### config.mk
export PLATFORM = asap7
export DESIGN_NAME = drop_scheduler
export DESIGN_NICKNAME = d
export VERILOG_FILES = /design/src/rtl/drop_scheduler.sv
export SDC_FILE = /design/constraint.sdc
export NUM_CORES = 1
export LEC_CHECK = 0
export ABC_AREA = 1
export BUFFER_PORTS_ARGS = -buffer_cell BUFx4_ASAP7_75t_R
export CORE_AREA = 2.5 2.5 14.3 14.5
export CORNER = TC
export CTS_BUF_LIST = BUFx16f_ASAP7_75t_R
export CTS_CLUSTER_DIAMETER = 15
export DETAILED_ROUTE_END_ITERATION = 10
export DIE_AREA = 0 0 16.8 17
export GPL_TIMING_DRIVEN = 0
export PLACE_DENSITY_LB_ADDON = 0.25
export REMOVE_ABC_BUFFERS = 1
export SYNTH_ARGS = -nofsm -noshare
export SYNTH_HDL_FRONTEND = slang
export SYNTH_SLANG_ARGS = --single-unit
### constraint.sdc
# times in ps, capacitances in fF
create_clock -name clk -period 630 [get_ports clk]
set_clock_uncertainty 15 [all_clocks]
set_input_delay 126 -clock clk [delete_from_list [all_inputs] [get_ports clk]]
set_output_delay 126 -clock clk [all_outputs]
set_load 2 [all_outputs]
### src/rtl/drop_scheduler.sv
// rtl/drop_scheduler.sv - four-slot falling-object scheduler with LFSR spawns, landing/catch scoring
module drop_scheduler #(
  parameter int STEP      = 4,
  parameter int FLOOR_Y   = 400,
  parameter int SPAWN_GAP = 32
) (
  input  logic        clk,
  input  logic        rst,
  input  logic        enable,
  input  logic        clear,
  input  logic        tick,
  input  logic [2:0]  farmer_x,
  output logic [11:0] obj_x,
  output logic [39:0] obj_y,
  output logic [3:0]  obj_active,
  output logic [5:0]  score_pos,
  output logic [5:0]  score_neg,
  output logic        catch_pulse
);

  localparam logic [9:0]  Y_OFF     = 10'd480;
  localparam logic [15:0] LFSR_SEED = 16'hACE1;

  logic [3:0]       act_q, act_d;
  logic [3:0][2:0]  x_q, x_d;
  logic [3:0][9:0]  y_q, y_d;
  logic [9:0]       cnt_q, cnt_d;
  logic [15:0]      lfsr_q, lfsr_d;
  logic [5:0]       sp_q, sp_d;
  logic [5:0]       sn_q, sn_d;
  logic             pulse_q, pulse_d;

  logic             valid;
  logic [10:0]      nxt_y;
  logic [1:0]       n_fruit;
  logic             n_bug;
  logic [1:0]       slot;
  logic [6:0]       sp_sum;
  logic [6:0]       sn_sum;

  assign valid = enable & tick;

  always_comb begin
    act_d   = act_q;
    x_d     = x_q;
    y_d     = y_q;
    cnt_d   = cnt_q;
    lfsr_d  = lfsr_q;
    sp_d    = sp_q;
    sn_d    = sn_q;
    pulse_d = 1'b0;
    nxt_y   = '0;
    n_fruit = '0;
    n_bug   = 1'b0;
    slot    = lfsr_q[4:3];
    sp_sum  = '0;
    sn_sum  = '0;
    if (valid) begin
      for (int i = 0; i < 4; i++) begin
        if (act_q[i]) begin
          nxt_y = {1'b0, y_q[i]} + 11'(STEP);
          if (nxt_y >= 11'(FLOOR_Y)) begin
            act_d[i] = 1'b0;
            y_d[i]   = Y_OFF;
            x_d[i]   = 3'd0;
            if (x_q[i] == farmer_x) begin
              if (i == 0) n_bug = 1'b1;
              else        n_fruit = n_fruit + 2'd1;
            end
          end else begin
            y_d[i] = nxt_y[9:0];
          end
        end
      end
      // Spawn looks only at pre-tick occupancy, so a slot landing now stays free this tick.
      if (cnt_q == 10'(SPAWN_GAP - 1)) begin
        cnt_d  = '0;
        lfsr_d = {lfsr_q[14:0], lfsr_q[15] ^ lfsr_q[13] ^ lfsr_q[12] ^ lfsr_q[10]};
        if (!act_q[slot]) begin
          act_d[slot] = 1'b1;
          x_d[slot]   = lfsr_q[2:0];
          y_d[slot]   = 10'd0;
        end
      end else begin
        cnt_d = cnt_q + 10'd1;
      end
      sp_sum  = {1'b0, sp_q} + {5'b0, n_fruit};
      sn_sum  = {1'b0, sn_q} + {6'b0, n_bug};
      sp_d    = sp_sum[6] ? 6'd63 : sp_sum[5:0];
      sn_d    = sn_sum[6] ? 6'd63 : sn_sum[5:0];
      pulse_d = n_bug | (n_fruit != 2'd0);
    end
  end

  always_ff @(posedge clk or posedge rst) begin
    if (rst) begin
      act_q   <= '0;
      x_q     <= '0;
      y_q     <= {4{Y_OFF}};
      cnt_q   <= '0;
      lfsr_q  <= LFSR_SEED;
      sp_q    <= '0;
      sn_q    <= '0;
      pulse_q <= 1'b0;
    end else if (clear) begin
      act_q   <= '0;
      x_q     <= '0;
      y_q     <= {4{Y_OFF}};
      cnt_q   <= '0;
      lfsr_q  <= LFSR_SEED;
      sp_q    <= '0;
      sn_q    <= '0;
      pulse_q <= 1'b0;
    end else begin
      act_q   <= act_d;
      x_q     <= x_d;
      y_q     <= y_d;
      cnt_q   <= cnt_d;
      lfsr_q  <= lfsr_d;
      sp_q    <= sp_d;
      sn_q    <= sn_d;
      pulse_q <= pulse_d;
    end
  end

  assign obj_active  = act_q;
  assign obj_x       = x_q;
  assign obj_y       = y_q;
  assign score_pos   = sp_q;
  assign score_neg   = sn_q;
  assign catch_pulse = pulse_q;

endmodule
==> results of run 1 <==
-- flip-flops by register name, summed over array words and instances (netlist names) --
signal       cells
score_pos        6
obj_active       4
obj_y           40
score_neg        6
cnt_q           10
lfsr_q          16
catch_pulse      1
obj_x           12
-- cell usage after synthesis, types with 2 or more instances --
library cell / instances
DFFASRHQNx1: 95
INVx1: 87
NAND2x1: 42
AO21x1: 41
NOR2x1: 36
XOR2x2: 32
OAI22x1: 19
OA21x2: 17
AND3x1: 15
INVx2: 15
AND2x2: 14
AOI21x1: 13
OAI21x1: 13
AOI22x1: 12
OA211x2: 12
BUFx2: 11
AO22x1: 10
AO32x1: 10
OR3x1: 8
OR4x1: 7
NOR2x2: 6
BUFx3: 4
NAND2x2: 4
OR2x2: 4
AND4x1: 3
OA22x2: 3
AND3x2: 2
BUFx6f: 2
FAx1: 2
INVx3: 2
NAND3x2: 2
NOR3x1: 2
XNOR2x2: 2
-- layout make-up --
type | count | area [um^2] | area share [%]
Timing Repair Buffer | 85 | 9.01 | 9.20
Sequential cell | 95 | 36.0 | 36.8
Clock inverter | 7 | 0.481 | 0.491
Clock buffer | 9 | 2.89 | 2.95
Tie cell | 95 | 4.16 | 4.24
Tap cell | 86 | 2.51 | 2.56
Inverter | 104 | 4.87 | 4.97
Multi-Input combinational cell | 338 | 38.1 | 38.8
-- worst max-delay path by stage --
stage               depth (start not counted)                  endpoint  slack [ps]                  start
floorplan                                  19  score_pos[0]$_DFFE_PP0P_          52  obj_y[12]$_DFFE_PP0P_
global placement                            7    lfsr_q[12]$_DFFE_PP0P_         -74                  clear
detailed placement                          7     lfsr_q[8]$_DFFE_PP0P_         -81                  clear
CTS                                         7     lfsr_q[8]$_DFFE_PP0P_          18                  clear
global route                               18  score_pos[2]$_DFFE_PP0P_          10  obj_y[33]$_DFFE_PP0P_
finish                                     18  score_pos[2]$_DFFE_PP0P_          37  obj_y[33]$_DFFE_PP0P_
-- layer usage --
layer  vias to the layer above  track usage, %
M1                        2078               -
M2                        3220            15.8
M3                         384            15.6
M4                          71            1.76
M5                           0            2.65
M6                           0               0
M7                           -               0
-- cell families after synthesis --
kind of cell / synth area share, %
XOR/XNOR: 6.79
AO/OA/AOI/OAI: 21.6
adder cells (fa/ha/maj): 0.508
other: 0.0544
buffers and inverters: 7.80
AND/OR/NAND/NOR: 18.5
flip-flops: 44.8
-- through the flow --
| step | utilization (%) | TNS (ps) |
|---|---|---|
| 6_report | 72.0 | 0 |
| 3_3_place_gp | 68.6 | -1320 |
| 4_1_cts | 71.7 | 0 |
| 3_5_place_dp | 69.1 | -648 |
| 5_1_grt | 72.0 | 0 |
| 2_1_floorplan | - | 0 |
-- report_power, final --
group	internal [uW]	switching, uW
Sequential	113	1.43
Combinational	12.2	23.6
Clock	102	73.4
-- timing repair --
action,4_1_cts,5_1_grt
setup endpoints to repair,6,6
hold endpoints to repair,0,0
setup buffers,2,5
gates resized for setup,1,1
pin swaps,1,1
==> results by group, run 1 <==
Layout
  • Area Overhead vs Synth: 21.9%
  • Cell area after layout: 98.0 um^2
  • Most frequent cells in the layout: 95 x DFFASRHQNx1, 95 x TIEHIx1, 85 x INVx1
  • Post-route non-filler standard cell count: 819
  • Fraction of layout cells with a size suffix above 1: 30.4%
  • Diodes inserted: 0
  • Fill cells: 674
  • NumNets Final: 738

Route
  • Post-route ant nets: 0
  • Drt pass-1 iters: 3
  • Wl on M2: 578 um
  • M3 wire len: 899 um
  • DR top layer: M5
  • Iter 0 DRT Violations: 123
  • Via density: 7.02
  • DRC violations left: 0
  • Drt total wl: 1730 um
  • Vias: 5,753
  • DR WL M4: 170 um
  • WL/cell: 2.11 um

Timing
  • Period utilisation layout: 94.1%
  • Endpoints failing setup: 0
  • Slew Limit Headroom: 15.7%
  • Final min period: 593 ps
  • Final hold viol count: 0
  • Maximum clock frequency: 1690 MHz
  • Final setup margin: 36.9 ps
  • RSZ-0062 raised after global routing: false
  • Final Slew Violations: 0
  • Worst-Margin Slew: roughly 270 ps
  • Hold slack: 43.9 ps

Floorplan
  • Die Area: 286 um^2
  • Initial Util: between 50% and 60%
  • Site Rows: 43
  • Die Height: 17 um
  • Area of the core: 136 um^2
  • Io pins: 77
  • Die W: around 17 um

Clock network
  • CTS tree: done
  • CTS Root Cell: BUFx16f
  • Clock slew at reported path FFs: 12 ps
  • Max Root-Sink Buffers: 2
  • Cts hold-fix bufs: 0
  • Clock latency at the later pin of the worst-skew pair: 49 ps
  • Clk sink count: 95
  • Clock H-tree levels: 3
  • Cts bufs inserted: 9

Global routing
  • Largest net degree at the start of global routing: 34
  • Vias in the first global route: about 5,300
  • Gr usage total: 7.37%
  • Gr ovfl total: 0
  • First-pass GRT wire length: about 2700 um

Logic synthesis
  • Synthesized area per cell: 0.145 um^2
  • Synth Cell Area: 80.4 um^2
  • Synth warn: 1
  • Largest area contributor in the netlist: DFFASRHQNx1
  • Sequential area share after synthesis: 44.8%
  • Asr flop ratio synth: 100%
  • Netlist cell types: 41
  • Mapped Cells: around 560
  • Largest cells by area after synthesis: DFFASRHQNx1 45%, XOR2x2 6.4%, INVx1 4.7%, NAND2x1 4.6%, AO21x1 4.5%
  • Share of the synthesized area in the top cell type: between 40% and 50%
  • Top_reg_cell synth: DFFASRHQNx1
  • #FFs+latches synth: 95

Hold path
  • Hold Crit Start: lfsr_q[9]$_DFFE_PP0P_
  • Hold Path Class: reg -> reg
  • WHS Path Cells: 1
  • Hold Path End: lfsr_q[10]$_DFFE_PP1P_

Place
  • Setup WS pre-CTS: -81.0 ps
  • GPL Wtd Cong: 0.563
  • PortBufs: 76
  • Post-DP HPWL: around 1300 um
  • Post-DP Area: ~94 um^2
  • Placed insts: 796

Power and ir drop
  • Overall power: 326 uW
  • Pleak: between 0.08 and 0.09 uW
  • Maximum vdd drop: 1.84 mV
  • Power Density: 3320 nW/um^2

Critical path
  • Slowest-stage cell, CP: DFFASRHQNx1
  • Critical-path cell list: OR4x1, OR3x1, INVx1, OR4x1, AOI21x1, NOR2x1, AND4x1, FAx1, BUFx3, NOR2x1, FAx1, NOR2x1, NAND2x1, NOR2x1, AND2x2, INVx1, OA21x2, OAI22x1
  • WS Path Type: reg -> reg
  • Top delay family on crit path: simple AND/OR/NAND/NOR gates
  • Reg-to-reg critical path endpoint: score_pos[2]$_DFFE_PP0P_
  • Top cell by count, worst path: NOR2x1
  • CP Max Fanout: 5
  • Worst r2r src: obj_y[33]$_DFFE_PP0P_
  • Setup crit start kind: register
  • Arrival time worst endpoint: 615 ps
  • FF-to-FF setup slack: 37 ps
  • Required time worst endpoint: 652 ps
  • CP endpoint kind: register
  • Max incr delay on CP: 79 ps
  • Buf+Inv Stages, Crit Path: 3
  • FF-to-FF path depth: 18

Run
  • Max-cap viol count: 0

Run status
  • Status: completed
Power figures use the tool's default switching activity.
==> inputs of run 2 (changes only) <==
Settings changed: MAX_ROUTING_LAYER from default to M5.
==> results by group, run 2 (same netlist as run 1, synthesis figures left out) <==
Layout
  • Multi-input gate area: 38.1 um^2 (unchanged)
  • Max FFs per register: 40 (unchanged)
  • Diodes inserted: 0 (unchanged)
  • Most frequent cells in the layout: 95 x DFFASRHQNx1, 95 x TIEHIx1, 85 x INVx1 (unchanged)
  • Register area: 36.0 um^2 (unchanged)
  • NumNets Final: 737 (was 738)
  • Area Overhead vs Synth: 21.8% (was 21.9%)
  • Fraction of layout cells with a size suffix above 1: 30.3% (was 30.4%)
  • Fill cells: 677 (was 674)

Clock network
  • Max Root-Sink Buffers: 2 (unchanged)
  • Cts bufs inserted: 9 (unchanged)
  • Clock H-tree levels: 3 (unchanged)
  • CTS Root Cell: BUFx16f (unchanged)
  • Cts hold-fix bufs: 0 (unchanged)
  • Clock latency at the later pin of the worst-skew pair: 49 ps (about the same)
  • CTS tree: done (unchanged)
  • Clock slew at reported path FFs: 13 ps (was 12 ps)
  • Clk sink count: 95 (unchanged)

Critical path
  • Required time worst endpoint: 652 ps (about the same)
  • Arrival time worst endpoint: 616 ps (was 615 ps)
  • CP endpoint kind: register (unchanged)
  • WS Path Type: reg -> reg (unchanged)
  • Setup crit start kind: register (unchanged)
  • CP Max Fanout: 5 (unchanged)

Floorplan
  • Die Area: 286 um^2 (unchanged)
  • Area of the core: 136 um^2 (unchanged)
  • Io pins: 77 (unchanged)
  • Die W: 16.8 um (unchanged)
  • Site Rows: 43 (unchanged)
  • Die Height: 17 um (unchanged)
  • Initial Util: 59.1% (unchanged)

Power and ir drop
  • Power Density: 3320 nW/um^2 (about the same)
  • Pleak: 0.0833 uW (was 0.0835 uW)
  • Maximum vdd drop: 1.83 mV (was 1.84 mV)
  • Overall power: 325 uW (was 326 uW)

Timing
  • RSZ-0062 raised after global routing: false (unchanged)
  • Final min period: 594 ps (was 593 ps)
  • Slew Limit Headroom: 14.9% (was 15.7%)
  • Worst-Margin Slew: 272 ps (was 270 ps)
  • Setup TNS: 0 ps (unchanged)
  • Maximum clock frequency: 1680 MHz (was 1690 MHz)
  • Period utilisation layout: 94.2% (was 94.1%)
  • Final hold viol count: 0 (unchanged)
  • Final Slew Violations: 0 (unchanged)
  • Endpoints failing setup: 0 (unchanged)

Global routing
  • Vias in the first global route: 5,232 (was 5,254)
  • First-pass GRT wire length: 2710 um (about the same)
  • Gr ovfl total: 0 (unchanged)
  • Largest net degree at the start of global routing: 34 (unchanged)
  • Gr usage total: 9.63% (was 7.37%)

Route
  • Iter 0 DRT Violations: 109 (was 123)
  • Via density: 6.96 (was 7.02)
  • Vias: 5,695 (was 5,753)
  • Drt total wl: 1720 um (was 1730 um)
  • WL/cell: 2.11 um (about the same)
  • Post-route ant nets: 0 (unchanged)
  • DRC violations left: 0 (unchanged)
  • Drt pass-1 iters: 4 (was 3)

Place
  • GPL Wtd Cong: 0.611 (was 0.563)
  • Post-DP HPWL: 1290 um (unchanged)
  • PortBufs: 76 (unchanged)

Run status
  • Status: completed (unchanged)

Hold path
  • Hold Path Class: reg -> reg (unchanged)

Run
  • Max-cap viol count: 0 (unchanged)
run 2: changes by cell type in the layout (fill, tap and decap cells not counted), sizes merged:
| cell | previous run | this run |
|---|---|---|
| BUF | 94 | 93 |
run 2: critical path: stages, from the launching register on:
cell and delay, ps:
DFFASRHQNx1 78, OR4x1 56, OR3x1 38, INVx1 16, OR4x1 20, AOI21x1 14
NOR2x1 19, AND4x1 41, FAx1 50, BUFx3 26, NOR2x1 16, FAx1 38
NOR2x1 24, NAND2x1 25, NOR2x1 22, AND2x2 27, INVx1 16, OA21x2 26
OAI22x1 11
run 2: timing repair:
| action | CTS | global route |
|---|---|---|
| gates resized for setup | 1 | 1 |
| cloned | 0 | 0 |
| setup endpoints to repair | 6 | 6 |
| pin swaps | 1 | 1 |
| setup buffers | 2 | 4 |
run 2: final timing paths:
kind	endpoint	from	slack, ps	cells after the start
max	score_pos[2]$_DFFE_PP0P_	obj_y[33]$_DFFE_PP0P_	36	18
min	lfsr_q[6]$_DFFE_PP1P_	lfsr_q[5]$_DFFE_PP1P_	44	1
max reg2reg	score_pos[2]$_DFFE_PP0P_	obj_y[33]$_DFFE_PP0P_	36	18
min reg2reg	lfsr_q[6]$_DFFE_PP1P_	lfsr_q[5]$_DFFE_PP1P_	44	1
max in group asynchronous	obj_y[15]$_DFFE_PP1P_	rst	400	3
min in group asynchronous	obj_y[4]$_DFFE_PP0P_	rst	91	2
run 2: cell type report:
cell class                 count  area share, %
multi-input combinational    338           38.9
sequential                    95           36.8
clock inverter                 7          0.492
clock buffer                   9           2.95
timing repair buffer          84           9.12
tap                           86           2.56
tie                           95           4.24
inverter                     104           4.97
run 2: per-layer routing:
metal	GRT usage, %	vias to the layer above	wire length (um)	part of all wire (%)
M2	15.8	3173	582	34
M1	-	2076	-	-
M6	-	0	0	0
M7	-	-	0	0
M4	1.73	72	164	9.5
M3	15.8	374	902	52
M5	2.37	0	72	4.2
run 2: power by group:
part | switching, uW | total [uW] | internal (uW)
Clock | 73.0 | 175 | 102
Sequential | 1.43 | 115 | 113
Combinational | 23.6 | 35.8 | 12.2
Total | 98.0 | 325 | 227
run 2: per-stage QoR:
stage                     hold WS [ps]  util [%]  cells  instance area, um^2  worst slack [ps]
final                             43.7      72.0    818                 97.9              36.5
after global routing              45.7      72.0    818                 97.9              10.3
after CTS                         44.1      71.7    814                 97.5              18.4
after detailed placement          44.1      69.1    796                 94.0             -81.2
after global placement            42.1      68.6    794                 93.3             -73.9
after floorplan                   40.4         -    632                 83.0              52.2
==> inputs of run 3 (changes only) <==
Settings changed: CTS_BUF_LIST BUFx16f_ASAP7_75t_R to default.
==> results by group, run 3 (same netlist as run 1, synthesis figures left out) <==
Route
  • DR WL M4: 163 um (was 164 um)
  • M3 wire len: 903 um (was 902 um)
  • Via density: 6.89 (was 6.96)
  • DRC violations left: 0 (unchanged)
  • WL/cell: 2.09 um (was 2.11 um)
  • Drt total wl: 1710 um (was 1720 um)
  • Vias: 5,653 (was 5,695)
  • Post-route ant nets: 0 (unchanged)
  • Wl on M2: 579 um (was 582 um)
  • DR top layer: M5 (unchanged)
  • Iter 0 DRT Violations: 135 (was 109)
  • Drt pass-1 iters: 3 (was 4)

Clock network
  • CTS tree: done (unchanged)
  • Clock latency at the later pin of the worst-skew pair: 67 ps (was 49 ps)
  • Max Root-Sink Buffers: 2 (unchanged)
  • Clock H-tree levels: 3 (unchanged)
  • Cts hold-fix bufs: 0 (unchanged)
  • Clk sink count: 95 (unchanged)
  • CTS Root Cell: BUFx4 (was BUFx16f)
  • Clock slew at reported path FFs: 28 ps (was 13 ps)
  • Cts bufs inserted: 9 (unchanged)

Place
  • Post-DP HPWL: 1290 um (unchanged)
  • Post-DP Area: 94.0 um^2 (unchanged)
  • PortBufs: 76 (unchanged)
  • GPL Wtd Cong: 0.611 (unchanged)

Critical path
  • Buf+Inv Stages, Crit Path: 4 (was 3)
  • CP endpoint kind: register (unchanged)
  • Setup crit start kind: input port (was register)
  • WS Path Type: in -> reg (was reg -> reg)
  • CP Max Fanout: 22 (was 5)
  • Required time worst endpoint: 660 ps (was 652 ps)
  • Top delay family on crit path: buffers and inverters (was simple AND/OR/NAND/NOR gates)
  • Slowest-stage cell, CP: AND3x1 (was DFFASRHQNx1)
  • Max incr delay on CP: 124 ps (was 78 ps)
  • Worst r2r src: obj_y[33]$_DFFE_PP0P_ (unchanged)
  • Critical-path cell list: BUFx4, INVx1, AND3x1, INVx2, NOR2x1, INVx1, OAI22x1 (was OR4x1, OR3x1, INVx1, OR4x1, AOI21x1, NOR2x1, AND4x1, FAx1, BUFx3, NOR2x1, FAx1, NOR2x1, NAND2x1, NOR2x1, AND2x2, INVx1, OA21x2, OAI22x1)
  • Arrival time worst endpoint: 634 ps (was 616 ps)
  • Crit path from: clear (was obj_y[33]$_DFFE_PP0P_)
  • Top cell by count, worst path: INVx1 (was NOR2x1)

Run
  • Max-cap viol count: 0 (unchanged)

Layout
  • NumNets Final: 739 (was 737)
  • Core Util, Final: 71.0% (was 72.0%)
  • Cell area after layout: 96.6 um^2 (was 97.9 um^2)
  • Fraction of layout cells with a size suffix above 1: 30.4% (was 30.3%)
  • Max FFs per register: 40 (unchanged)
  • Area Overhead vs Synth: 20.2% (was 21.8%)
  • Diodes inserted: 0 (unchanged)
  • Most frequent cells in the layout: 95 x DFFASRHQNx1, 95 x TIEHIx1, 85 x INVx1, 85 x BUFx4, 42 x NAND2x1 (was 95 x DFFASRHQNx1, 95 x TIEHIx1, 85 x INVx1)
  • Fill cells: 692 (was 677)

Timing
  • Final min period: 604 ps (was 594 ps)
  • Final hold viol count: 0 (unchanged)
  • Period utilisation layout: 95.9% (was 94.2%)
  • Final Slew Violations: 0 (unchanged)
  • Maximum clock frequency: 1660 MHz (was 1680 MHz)
  • Slew Limit Headroom: 16.0% (was 14.9%)
  • RSZ-0062 raised after global routing: false (unchanged)
  • Endpoints failing setup: 0 (unchanged)
  • Worst-Margin Slew: 269 ps (was 272 ps)

Global routing
  • Largest net degree at the start of global routing: 34 (unchanged)
  • Vias in the first global route: 5,207 (was 5,232)
  • Gr ovfl total: 0 (unchanged)
  • First-pass GRT wire length: 2700 um (was 2710 um)
  • Gr usage total: 9.58% (was 9.63%)

Power and ir drop
  • Power Density: 2730 nW/um^2 (was 3320 nW/um^2)
  • Pleak: 0.0811 uW (was 0.0833 uW)
  • Maximum vdd drop: 1.31 mV (was 1.83 mV)

Floorplan
  • Io pins: 77 (unchanged)
  • Die Area: 286 um^2 (unchanged)
  • Die W: 16.8 um (unchanged)
  • Area of the core: 136 um^2 (unchanged)
  • Site Rows: 43 (unchanged)
  • Initial Util: 59.1% (unchanged)
  • Die Height: 17 um (unchanged)

Hold path
  • Hold Crit Start: lfsr_q[9]$_DFFE_PP0P_ (was lfsr_q[5]$_DFFE_PP1P_)
  • Hold Path Class: reg -> reg (unchanged)

Run status
  • Status: completed (unchanged)
[run 3: stage by stage]
step / cells / power (uW) / setup TNS (ps) / hold WS (ps) / worst slack, ps
final: 820 / 264 / 0 / 42.0 / 25.8
after detailed placement: 796 / 153 / -650 / 44.1 / -81.2
after CTS: 814 / 264 / 0 / 42.3 / 27.6
after floorplan: 632 / 143 / 0 / 40.4 / 52.2
after global placement: 794 / 151 / -1324 / 42.1 / -73.9
after global routing: 820 / 272 / 0 / 45.1 / 3.46
[run 3: final cells by class]
type / instances / area, um^2 / share of cell area [%]
clock buffers: 13 / 1.71 / 1.77
clock inverters: 3 / 0.248 / 0.256
inverters: 104 / 4.87 / 5.04
multi-input cells: 338 / 38.0 / 39.4
flip-flops and latches: 95 / 36.0 / 37.3
well taps: 86 / 2.51 / 2.60
tie cells: 95 / 4.16 / 4.30
repair buffers: 86 / 9.10 / 9.41
[run 3: report_power, final]
part	internal [uW]	leakage, uW	switching [uW]
combinational	12.1	0.0637	23.6
clock	53.3	0.00252	62.1
sequential	112	0.0149	1.42
total	177	0.0811	87.1
[run 3: final timing paths]
path,end,slack (ps),cells after the start
setup / recovery,lfsr_q[14]$_DFFE_PP0P_,26,7
hold / removal,lfsr_q[10]$_DFFE_PP1P_,42,1
setup reg to reg,score_pos[2]$_DFFE_PP0P_,32,18
hold reg to reg,lfsr_q[10]$_DFFE_PP1P_,42,1
max in group asynchronous,obj_y[15]$_DFFE_PP1P_,421,3
min in group asynchronous,obj_y[4]$_DFFE_PP0P_,70,2
[run 3: per-layer routing]
| metal | global-route usage (%) | up-vias |
|---|---|---|
| M5 | 2.22 | 0 |
| M6 | - | 0 |
| M4 | 1.63 | 67 |
| M3 | 16.0 | 370 |
| M2 | 15.7 | 3136 |
| M1 | - | 2080 |
| M7 | - | - |
[run 3: what timing repair did]
item | CTS | global route
setup buffers | 2 | 6
cloned | 0 | 0
pin swaps | 1 | 0
setup endpoints to repair | 6 | 3
hold endpoints to repair | 0 | 0
resized for setup | 1 | 0
